File: src/rtl/instruction_fetch_unit.sv
// -----------------------------------------------------------------------------
// instruction_fetch_unit
//
// Purpose:
//   Initiator side of the instruction-memory read interface. Holds the PC,
//   drives it as the word address into a combinational-read instruction
//   memory, captures each returned word together with its PC into a small
//   prefetch FIFO, and presents the FIFO head to decode with a valid/ready
//   handshake. A redirect from execute flushes all wrong-path words and
//   restarts fetch at the redirect target.
//
// Configuration:
//   FETCH_JUMP_PREDECODE_EN  when defined, a pushed JUMP word (opcode 6'b010101)
//                            steers the next PC to its 26-bit target instead
//                            of PC+1. The JUMP word itself is still delivered.
//
// Parameters:
//   FIFO_DEPTH  prefetch entries (power of 2, >= 2)
//   MEM_WORDS   number of valid instruction words; PCs at or above it are not fetched
//   RESET_PC    PC loaded on reset
//
// Ports:
//   clock            in   single clock, all state updates on posedge
//   resetn           in   asynchronous active-low reset
//   imem_address     out  word address to instruction memory (= pc)
//   imem_dataout     in   instruction word for imem_address, same cycle
//   inst_valid       out  FIFO head holds a valid instruction
//   inst_ready       in   decode accepts the head this cycle
//   inst             out  head instruction word
//   inst_pc          out  word address the head instruction came from
//   redirect_valid   in   execute resolved a taken branch/jump
//   redirect_target  in   new word address
//   fetch_oob        out  pc >= MEM_WORDS; fetching halted until redirect/reset
// -----------------------------------------------------------------------------
module instruction_fetch_unit #(
   parameter int unsigned FIFO_DEPTH = 4,
   parameter int unsigned MEM_WORDS  = 25,
   parameter logic [31:0] RESET_PC   = 32'h0
) (
   input  logic        clock,
   input  logic        resetn,
   output logic [31:0] imem_address,
   input  logic [31:0] imem_dataout,
   output logic        inst_valid,
   input  logic        inst_ready,
   output logic [31:0] inst,
   output logic [31:0] inst_pc,
   input  logic        redirect_valid,
   input  logic [31:0] redirect_target,
   output logic        fetch_oob
);

   localparam int unsigned     PTR_W       = $clog2(FIFO_DEPTH);
   localparam int unsigned     CNT_W       = PTR_W + 1;
   localparam logic [CNT_W-1:0] DEPTH_C    = CNT_W'(FIFO_DEPTH);
   localparam logic [31:0]     MEM_WORDS_C = 32'(MEM_WORDS);

   // Control state
   logic [31:0]      pc_q,      pc_d;
   logic [PTR_W-1:0] rd_ptr_q,  rd_ptr_d;
   logic [PTR_W-1:0] wr_ptr_q,  wr_ptr_d;
   logic [CNT_W-1:0] count_q,   count_d;

   // Registered head copy; holds its last value while the FIFO is empty
   logic [31:0]      inst_q,    inst_d;
   logic [31:0]      inst_pc_q, inst_pc_d;

   // Prefetch storage (data only, never reset)
   logic [31:0]      fifo_inst_q [FIFO_DEPTH];
   logic [31:0]      fifo_pc_q   [FIFO_DEPTH];

   logic             push;
   logic             pop;
   logic [CNT_W-1:0] remain;
   logic [31:0]      next_fetch_pc;

   assign imem_address = pc_q;
   assign fetch_oob    = (pc_q >= MEM_WORDS_C);
   assign inst_valid   = (count_q != '0);
   assign inst         = inst_q;
   assign inst_pc      = inst_pc_q;

   // A redirect flushes the FIFO, so a concurrent pop is not credited.
   assign pop  = inst_valid & inst_ready & ~redirect_valid;
   // A full FIFO still accepts a push when its head leaves in the same cycle.
   assign push = ~redirect_valid & ~fetch_oob & ((count_q < DEPTH_C) | pop);

   // Entries left after this cycle's pop, before counting the push
   assign remain = count_q - CNT_W'(pop);

`ifdef FETCH_JUMP_PREDECODE_EN
   assign next_fetch_pc = (imem_dataout[31:26] == 6'b010101)
                          ? {6'b0, imem_dataout[25:0]}
                          : pc_q + 32'd1;
`else
   assign next_fetch_pc = pc_q + 32'd1;
`endif

   always_comb begin
      pc_d      = pc_q;
      rd_ptr_d  = rd_ptr_q;
      wr_ptr_d  = wr_ptr_q;
      count_d   = count_q;
      inst_d    = inst_q;
      inst_pc_d = inst_pc_q;

      if (redirect_valid) begin
         pc_d     = redirect_target;
         count_d  = '0;
         rd_ptr_d = wr_ptr_q;
      end else begin
         if (push) begin
            wr_ptr_d = wr_ptr_q + PTR_W'(1);
            pc_d     = next_fetch_pc;
         end
         if (pop) begin
            rd_ptr_d = rd_ptr_q + PTR_W'(1);
         end
         count_d = remain + CNT_W'(push);

         // Next head: the word being pushed if nothing older remains,
         // otherwise the stored entry at the new read pointer.
         if (remain == '0) begin
            if (push) begin
               inst_d    = imem_dataout;
               inst_pc_d = pc_q;
            end
         end else begin
            inst_d    = fifo_inst_q[rd_ptr_d];
            inst_pc_d = fifo_pc_q[rd_ptr_d];
         end
      end
   end

   // ---- fetch -> prefetch FIFO boundary ----
   always_ff @(posedge clock or negedge resetn) begin
      if (!resetn) begin
         pc_q      <= RESET_PC;
         rd_ptr_q  <= '0;
         wr_ptr_q  <= '0;
         count_q   <= '0;
         inst_q    <= '0;
         inst_pc_q <= '0;
      end else begin
         pc_q      <= pc_d;
         rd_ptr_q  <= rd_ptr_d;
         wr_ptr_q  <= wr_ptr_d;
         count_q   <= count_d;
         inst_q    <= inst_d;
         inst_pc_q <= inst_pc_d;
      end
   end

   always_ff @(posedge clock) begin
      if (push) begin
         fifo_inst_q[wr_ptr_q] <= imem_dataout;
         fifo_pc_q[wr_ptr_q]   <= pc_q;
      end
   end

endmodule
File: config.mk
export PLATFORM = asap7
export DESIGN_NAME = instruction_fetch_unit
export DESIGN_NICKNAME = d
export VERILOG_FILES = /design/src/rtl/instruction_fetch_unit.sv
export SDC_FILE = /design/constraint.sdc
export NUM_CORES = 1
export LEC_CHECK = 0
export BUFFER_PORTS_ARGS = -buffer_cell BUFx3_ASAP7_75t_R
export CORE_ASPECT_RATIO = 1.5
export CORE_MARGIN = 2.5
export CORE_UTILIZATION = 57
export CORNER = BC
export CTS_CLUSTER_DIAMETER = 40
export DETAILED_ROUTE_END_ITERATION = 8
export PLACE_DENSITY_LB_ADDON = 0.2
export SLEW_MARGIN = 10
export SYNTH_ARGS = -nofsm -noshare
export SYNTH_HDL_FRONTEND = slang
export SYNTH_SLANG_ARGS = --single-unit
File: constraint.sdc
# times in ps, capacitances in fF
create_clock -name clock -period 285 [get_ports clock]
set_clock_uncertainty 5 [all_clocks]
set_input_delay 28.5 -clock clock [delete_from_list [all_inputs] [get_ports clock]]
set_output_delay 28.5 -clock clock [all_outputs]
set_load 0.5 [all_outputs]
==> flow_metrics.tcl, run 1 <==
set metrics [dict create \
    outcome "finished with violations" \
    violations "setup timing" \
    busiest_layer "M3" \
    fill_cells 1984 \
    area_delta_synth_final_pct 19.6 \
    numCtsBuffers 18 \
    crit_required_ps 339 \
    cap_violations 0 \
    seqPwrFrac_pct 47.9 \
    avgSynthCellArea_sq_um 0.139 \
    row_count 91 \
    nets 2229 \
    cts_root_buffer "BUFx8" \
    synthTopCellsByArea "DFFHQNx1 32%, DFFASRHQNx1 17%, OA21x2 9.7%" \
    n_antenna_cell 0 \
    synthCells 1688 \
    dp_slack_ps 18.0 \
    clkTransAtPathRegs_ps 16 \
    start_util_pct 57.9 \
    ir_drop_mv 12.6 \
    place_area_sq_um 255 \
    setup_viol 8 \
    fin_util_pct 69.3 \
    drtAntennaViolNets 0 \
    hold_violations 0 \
    viasPerCell 6.97 \
    cp-start-kind "register" \
    drive_above_1_share_pct 42.4 \
    wl_per_cell_microns 2.20 \
    p_per_area_nw_per_um2 14700 \
    hold_path.class "in2reg" \
    io_buffers 165 \
    grt_overflow 0 \
    grt_setup_unrepaired "true" \
    timing.slew.headroom_pct 45.0 \
    cp.arrival_ps 345 \
    synth_warnings 1 \
    r2r_setup_slack_ps -6 \
    ys_seq_area_share_pct 48.3 \
    worst_pin_slew_ps 176 \
    die_area_sq_um 645 \
    p_clk_share_pct 32.7 \
    gr-usage-all-layers_pct 9.46 \
    crit_start "count_q[1]" \
    fmax_mhz 3440 \
    io_pins 166 \
    p_sw_mw 1.07 \
    intPower_mw 3.08 \
    r2r-start "count_q[1]" \
    cts.sinks 359 \
    first_iter_violations 344 \
    htree_levels 1 \
    fp.dieW_microns 21.6 \
    cp_max_fo 73 \
    core_sq_um 406 \
    cts_tree "built" \
    drc 0 \
    seqCellArea_sq_um 114 \
    crit-reg2reg-capture "inst[31]" \
    use_m4_pct 2.66 \
    dr_total_vias 16400 \
    yosys.area.top_type "DFFHQNx1" \
    fin_hold_ws_ps 4.77 \
    wirelength_mm 5.17 \
    multi_input_area_sq_um 103 \
    critPathCapture "inst[31]" \
    use_m3_pct 20.8 \
    ys_types 34 \
    place_hpwl_mm 3.26 \
    slew_viol_final 0 \
    synth_top_area_share_pct 31.7 \
    fin_crit_sh_pct 102 \
    grt_pass1_vias 15500 \
    cts_buffer_depth 3 \
    syn_area_sq_um 235 \
    period_minus_slack_ps 291 \
    ff2ff_path_depth 7 \
    worstSetupPathType "reg2reg" \
    combPwrFrac_pct 19.4 \
    fin_area_sq_um 281 \
    dr.pass1.iters 4 \
    grt_max_degree 87 \
    place.gp.congestion 0.559 \
    die_height_microns 29.9 \
    grt_pass1_wl_mm 8.05 \
    setup_slack_ps -6.10 \
    grt.m2_usage_pct 19.9 \
    p_leak_nw 182 \
    insertion_delay_ps 67 \
    end_kind "register" \
    ys_ff_latch 359 \
    worstHoldStart "redirect_target[0]" \
    p_sw_share_pct 25.7 \
]
[cell usage after synthesis, drive strengths merged]
cell type and count:
DFFHQN 256, OA21 223, NAND2 211, INV 170, AO21 150, BUF 123
DFFASRHQN 103, NOR2 78, AND2 77, OA211 61, AND3 42, OR3 42
AOI211 38, OR2 33, OAI21 30, AND4 12, AOI21 12, XNOR2 8
AND5 5, NAND3 5, OA31 3, AOI221 2, NOR3 1, OR4 1
OR5 1, TIEHI 1
[state kept, by name, summed over array words and instances, names as in the netlist]
name and flops:
fifo_pc_q 128, imem_address 32, inst_pc 32, rd_ptr_q 2
wr_ptr_q 2, count_q 3, fifo_inst_q 128, inst 32
[kinds of logic (layout without fill, tap and decap cells)]
family / count (synthesis) / in the layout / share of synthesized area, %
AO/OA/AOI/OAI: 519 / 519 / 23.6
flip-flops: 359 / 359 / 48.3
AND/OR/NAND/NOR: 508 / 508 / 19.3
XOR/XNOR: 8 / 8 / 0.552
other: 1 / 103 / 0.0186
buffers and inverters: 293 / 676 / 8.14
[cell usage in the layout (no fill, tap or decap), drive strengths merged]
| cell | count |
|---|---|
| NAND2 | 211 |
| NAND3 | 5 |
| AND5 | 5 |
| NOR2 | 78 |
| OR2 | 33 |
| AO21 | 150 |
| DFFHQN | 256 |
| OR3 | 42 |
| AND4 | 12 |
| OR5 | 1 |
| OA21 | 223 |
| AOI221 | 2 |
| AOI211 | 38 |
| NOR3 | 1 |
| XNOR2 | 8 |
| INV | 173 |
| DFFASRHQN | 103 |
| BUF | 502 |
| AND2 | 77 |
| OA211 | 61 |
| OR4 | 1 |
| AND3 | 42 |
| TIEHI | 103 |
| AOI21 | 12 |
| CKINVDC | 1 |
| OAI21 | 30 |
| OA31 | 3 |
[layout make-up]
class / count / area share [%]
sequential: 359 / 40.4
multi-input combinational: 1035 / 36.6
timing repair buffer: 474 / 14.1
inverter: 170 / 2.66
clock buffer: 28 / 2.52
tap: 182 / 1.89
tie: 103 / 1.60
clock inverter: 4 / 0.197
[metal layers]
metal | part of all wire [%] | wire length, microns
M7 | 0.097 | 5
M3 | 52 | 2700
M6 | 0 | 0
M2 | 34 | 1790
M4 | 10 | 518
M5 | 3.1 | 162
[power groups by stage]
stage / logic [mW] / registers [mW] / clock network, mW
global placement: 0.723 / 2.05 / 0
global route: 0.846 / 1.99 / 1.41
finish: 0.802 / 1.99 / 1.36
detailed placement: 0.728 / 2.05 / 0
CTS: 0.802 / 1.99 / 1.36
floorplan: 0.459 / 2.04 / 0
[per-stage QoR]
| stage | power (mW) | TNS [ps] | instances |
|---|---|---|---|
| after floorplan | 2.50 | 0 | 1790 |
| after global placement | 2.77 | 0 | 2072 |
| after detailed placement | 2.78 | 0 | 2072 |
| after CTS | 4.15 | 0 | 2349 |
| after global routing | 4.24 | -8.28 | 2355 |
| final | 4.14 | -19.6 | 2355 |
[worst max-delay path, cell delays in order, from the launching register on]
cell and delay, ps:
DFFASRHQNx1 49, AND3x4 25, INVx4 5, AND4x2 32, NOR2x2 12, BUFx24 23
OA211x2 64, OA31x2 18
[how the worst min path moves through the flow]
stage	cells past startpoint	slack, ps	endpoint
after global routing	5	1	imem_address[0]
after floorplan	0	7	count_q[0]
after detailed placement	1	32	inst[4]
after global placement	1	32	inst[5]
final	5	5	imem_address[0]
after CTS	5	0.002	imem_address[30]
[repair_timing]
action,4_1_cts,5_1_grt
hold buffers,245,1
endpoints found under the hold margin,225,1
setup buffers,0,5
gates resized for setup,0,8
setup endpoints to repair,0,37
No activity file was read; power rests on OpenSTA's default activity.
==> inputs of run 2 (changes only) <==
--- a/config.mk
+++ b/config.mk
@@ -13,6 +13,7 @@
 export CTS_CLUSTER_DIAMETER = 40
 export DETAILED_ROUTE_END_ITERATION = 8
 export PLACE_DENSITY_LB_ADDON = 0.2
+export SETUP_SLACK_MARGIN = 10.0
 export SLEW_MARGIN = 10
 export SYNTH_ARGS = -nofsm -noshare
 export SYNTH_HDL_FRONTEND = slang
==> flow_metrics.tcl, run 2 (same netlist as run 1, synthesis figures left out) <==
set metrics [dict create \
    grt_overflow 0 \
    drt-m2-wl_mm 1.79 \
    gr-usage-all-layers_pct 9.45 \
    place.gp.congestion 0.559 \
    wl_m4_microns 535 \
    fmax_mhz 3600 \
    numCtsBuffers 18 \
    period_minus_slack_ps 278 \
    timing.slew.headroom_pct 42.5 \
    p_leak_nw 184 \
    hold_path.class "in2reg" \
    place_area_sq_um 255 \
    htree_levels 1 \
    fp.dieW_microns 21.6 \
    crit_buf_inv 3 \
    area_delta_synth_final_pct 20.1 \
    dp_slack_ps 18.0 \
    n_antenna_cell 0 \
    drtAntennaViolNets 0 \
    fin_util_pct 69.6 \
    worstSetupPathType "reg2reg" \
    outcome "finished clean" \
    cp.arrival_ps 333 \
    reg_top3 "fifo_inst_q (128), fifo_pc_q (128)" \
    die_area_sq_um 645 \
    viasPerCell 7.04 \
    fin_crit_sh_pct 97.4 \
    core_sq_um 406 \
    critPathSlowestCell "DFFASRHQNx1" \
    path_delay_family "simple AND/OR/NAND/NOR gates" \
    fin_cells 2357 \
    critPathMaxStageDelay_ps 50 \
    end_kind "register" \
    fin_area_sq_um 283 \
    final_cell_mix "256 x DFFHQNx1, 241 x BUFx2, 223 x OA21x2, 215 x BUFx3, 210 x NAND2x1" \
    die_height_microns 29.9 \
    p_per_area_nw_per_um2 14700 \
    crit_path_cell_trace "AND4x1, AND5x1, AND5x2, BUFx12f, NAND3x2, BUFx10, NAND2x1, OA21x2, BUFx2" \
    dr_total_vias 16600 \
    grt_pass1_wl_mm 8.04 \
    grt_pass1_vias 15400 \
    wirelength_mm 5.25 \
    slew_viol_final 0 \
    cts_tree "built" \
    hold_violations 0 \
    io_buffers 165 \
    r2r_setup_slack_ps 7 \
    clkTransAtPathRegs_ps 15 \
    cap_violations 0 \
    cp_max_fo 38 \
    start_util_pct 57.9 \
    ir_drop_mv 12.6 \
    m3WireLength_mm 2.76 \
    nets 2231 \
    io_pins 166 \
    insertion_delay_ps 68 \
    cts.sinks 359 \
    cp-start-kind "register" \
    grt_setup_unrepaired "true" \
    dr.pass1.iters 4 \
    place_hpwl_mm 3.26 \
    worst_pin_slew_ps 184 \
    cts_root_buffer "BUFx8" \
    cts_buffer_depth 3 \
    power_mw 4.15 \
    setup_slack_ps 7.39 \
    setup_viol 0 \
    crit_required_ps 340 \
    drive_above_1_share_pct 42.5 \
    row_count 91 \
    first_iter_violations 359 \
    fin_tns_setup_ps 0 \
    wl_per_cell_microns 2.23 \
    place_inst 2072 \
    final_common_cell "DFFHQNx1" \
    drc 0 \
    fin_hold_ws_ps 4.83 \
    grt_max_degree 87 \
]
==> run 2: where the power goes <==
part           internal [mW]  leakage, nW  total (mW)  switching (mW)
sequential              1.94         45.8        1.99          0.0452
combinational          0.443          131       0.810           0.367
clock                  0.698         7.18        1.35           0.655
total                   3.08          184        4.15            1.07
==> run 2: layer usage <==
metal,track usage [%],up-vias,part of all wire [%]
M7,0.0860,-,0.095
M5,2.15,2,3.1
M1,-,6384,-
M2,19.9,9173,34
M4,2.66,132,10
M6,0.00957,2,0
M3,20.8,901,53
==> run 2: repair_timing <==
action	in CTS	in global routing
endpoints found under the setup margin	0	121
resized for setup	0	10
setup buffers	0	10
hold endpoints to repair	225	1
hold buffers	238	1
==> run 2: path summary, 6_finish.rpt <==
path                            cells past startpoint                end                 from
worst max-delay path                                9  fifo_inst_q[3][5]     imem_address[31]
worst min register to register                      1   fifo_pc_q[1][13]     fifo_pc_q[1][13]
min in group asynchronous                           5        inst_pc[28]               resetn
worst max register to register                      9  fifo_inst_q[3][5]     imem_address[31]
max in group asynchronous                           5    imem_address[1]               resetn
worst min-delay path                                5   imem_address[21]  redirect_target[21]
==> run 2: tightest hold or removal path, stage by stage <==
cell and delay, ps:
BUFx2 11, BUFx3 12, BUFx2 12, OA21x2 15
BUFx2 12
==> run 2: layout make-up <==
class | instances | area (sq um)
fill | 1977 | 123
sequential | 359 | 114
multi-input combinational | 1035 | 103
timing repair buffer | 476 | 40.8
inverter | 170 | 7.48
clock buffer | 28 | 7.09
tap | 182 | 5.31
tie | 103 | 4.51
clock inverter | 4 | 0.554
==> inputs of run 3 (changes only) <==
--- a/config.mk
+++ b/config.mk
@@ -12,7 +12,7 @@
 export CORNER = BC
 export CTS_CLUSTER_DIAMETER = 40
 export DETAILED_ROUTE_END_ITERATION = 8
-export PLACE_DENSITY_LB_ADDON = 0.2
+export PLACE_DENSITY = 0.87
 export SETUP_SLACK_MARGIN = 10.0
 export SLEW_MARGIN = 10
 export SYNTH_ARGS = -nofsm -noshare
==> constraint.sdc (replaced) <==
# times in ps, capacitances in fF
create_clock -name clock -period 280 [get_ports clock]
set_clock_uncertainty 5 [all_clocks]
set_input_delay 28 -clock clock [delete_from_list [all_inputs] [get_ports clock]]
set_output_delay 28 -clock clock [all_outputs]
set_load 0.5 [all_outputs]
==> flow_metrics.tcl, run 3 (same netlist as run 1, synthesis figures left out) <==
set metrics [dict create \
    cts.sinks 359 \
    die_area_sq_um 645 \
    place.gp.congestion 0.555 \
    place_hpwl_mm 3.48 \
    io_pins 166 \
    numCtsBuffers 18 \
    hold_path.class "in2reg" \
    cp_max_fo 10 \
    cp-start-kind "register" \
    timing.slew.headroom_pct 57.6 \
    hold_end "fifo_inst_q[0][30]" \
    dr_total_vias 16700 \
    drc 0 \
    grt_pass1_wl_mm 8.33 \
    hold_violations 0 \
    fin_crit_sh_pct 94.8 \
    fp.dieW_microns 21.6 \
    grt_pass1_vias 15800 \
    crit-reg2reg-capture "inst_pc[16]" \
    drive_above_1_share_pct 42.9 \
    dr.pass1.iters 4 \
    n_antenna_cell 0 \
    r2r_setup_slack_ps 15 \
    cts_root_buffer "BUFx8" \
    setup_slack_ps 14.6 \
    grt_setup_unrepaired "false" \
    dp_slack_ps 18.5 \
    cts_tree "built" \
    htree_levels 1 \
    outcome "finished clean" \
    worst_pin_slew_ps 136 \
    seqCellArea_sq_um 114 \
    fin_tns_setup_ps 0 \
    p_leak_nw 185 \
    drtAntennaViolNets 0 \
    worstHoldStart "imem_dataout[30]" \
    min_path_cells 4 \
    setup_viol 0 \
    cap_violations 0 \
    wl_per_cell_microns 2.27 \
    r2r-start "count_q[2]" \
    end_kind "register" \
    ff2ff_path_depth 10 \
    area_delta_synth_final_pct 20.9 \
    final_cell_mix "256 x DFFHQNx1, 232 x BUFx2, 223 x OA21x2, 221 x BUFx3, 202 x NAND2x1" \
    fill_cells 1805 \
    power_mw 4.30 \
    reg_top3 "fifo_inst_q (128), fifo_pc_q (128)" \
    insertion_delay_ps 68 \
    p_per_area_nw_per_um2 15100 \
    period_minus_slack_ps 265 \
    cts_buffer_depth 3 \
    multi_input_area_sq_um 104 \
    gr-usage-all-layers_pct 9.76 \
    io_buffers 165 \
    ir_drop_mv 12.7 \
    wirelength_mm 5.35 \
    core_sq_um 406 \
    fmax_mhz 3770 \
    clkTransAtPathRegs_ps 14 \
    row_count 91 \
    final_common_cell "DFFHQNx1" \
    start_util_pct 57.9 \
    viasPerCell 7.07 \
    first_iter_violations 315 \
    slew_viol_final 0 \
    die_height_microns 29.9 \
    grt_overflow 0 \
    crit_required_ps 325 \
    nets 2234 \
    worstSetupPathType "reg2reg" \
    grt_max_degree 74 \
    cp.arrival_ps 310 \
]
-- run 3: worst max-delay path by stage --
stage | depth (start not counted) | slack, ps | start | endpoint
after floorplan | 9 | 26 | count_q[2] | inst[1]
after global placement | 8 | 21 | imem_address[11] | fifo_inst_q[2][6]
after detailed placement | 8 | 19 | imem_address[11] | fifo_inst_q[2][4]
after CTS | 9 | 13 | imem_address[10] | fifo_inst_q[0][6]
after global routing | 10 | 9 | count_q[2] | inst_pc[16]
final | 10 | 15 | count_q[2] | inst_pc[16]
-- run 3: layout make-up --
class | count | share of cell area [%]
tie cells | 103 | 1.58
multi-input cells | 1035 | 36.5
clock buffers | 28 | 2.64
flip-flops and latches | 359 | 40.0
inverters | 170 | 2.63
clock inverters | 4 | 0.374
well taps | 182 | 1.87
repair buffers | 479 | 14.5
-- run 3: what timing repair did --
action	in CTS	in global routing
setup endpoints to repair	0	76
endpoints found under the hold margin	244	3
hold buffers	228	3
setup buffers	0	5
resized for setup	0	16
-- run 3: layer usage --
| metal | routed length, microns | global-route usage [%] | part of all wire (%) | vias to the layer above |
|---|---|---|---|---|
| M4 | 616 | 2.90 | 12 | 122 |
| M1 | - | - | - | 6389 |
| M7 | 0 | 0 | 0 | - |
| M3 | 2850 | 21.9 | 53 | 1012 |
| M6 | 0 | 0 | 0 | 0 |
| M5 | 146 | 1.86 | 2.7 | 0 |
| M2 | 1730 | 20.3 | 32 | 9168 |
-- run 3: critical path, cell delays in order, from the launching register on --
cell,delay [ps]
DFFASRHQNx1,45
AND3x4,27
INVx4,6
AND4x2,30
XNOR2x2,32
BUFx3,16
BUFx6f,16
BUFx3,24
NAND2x1,10
OA211x2,20
OR3x1,12
-- run 3: power breakdown --
group / leakage, nW / total [mW] / internal, mW / switching, mW
clock: 7.80 / 1.44 / 0.765 / 0.679
sequential: 45.8 / 2.02 / 1.97 / 0.0452
combinational: 131 / 0.837 / 0.455 / 0.382
-- run 3: through the flow --
step	hold WS [ps]	instance area, sq um	instances	util [%]
2_1_floorplan	6.10	240	1790	-
3_3_place_gp	33.2	257	2091	63.3
3_5_place_dp	33.2	257	2091	63.3
4_1_cts	0.0460	282	2351	69.5
5_1_grt	1.18	284	2360	70.0
6_report	2.26	284	2360	70.0
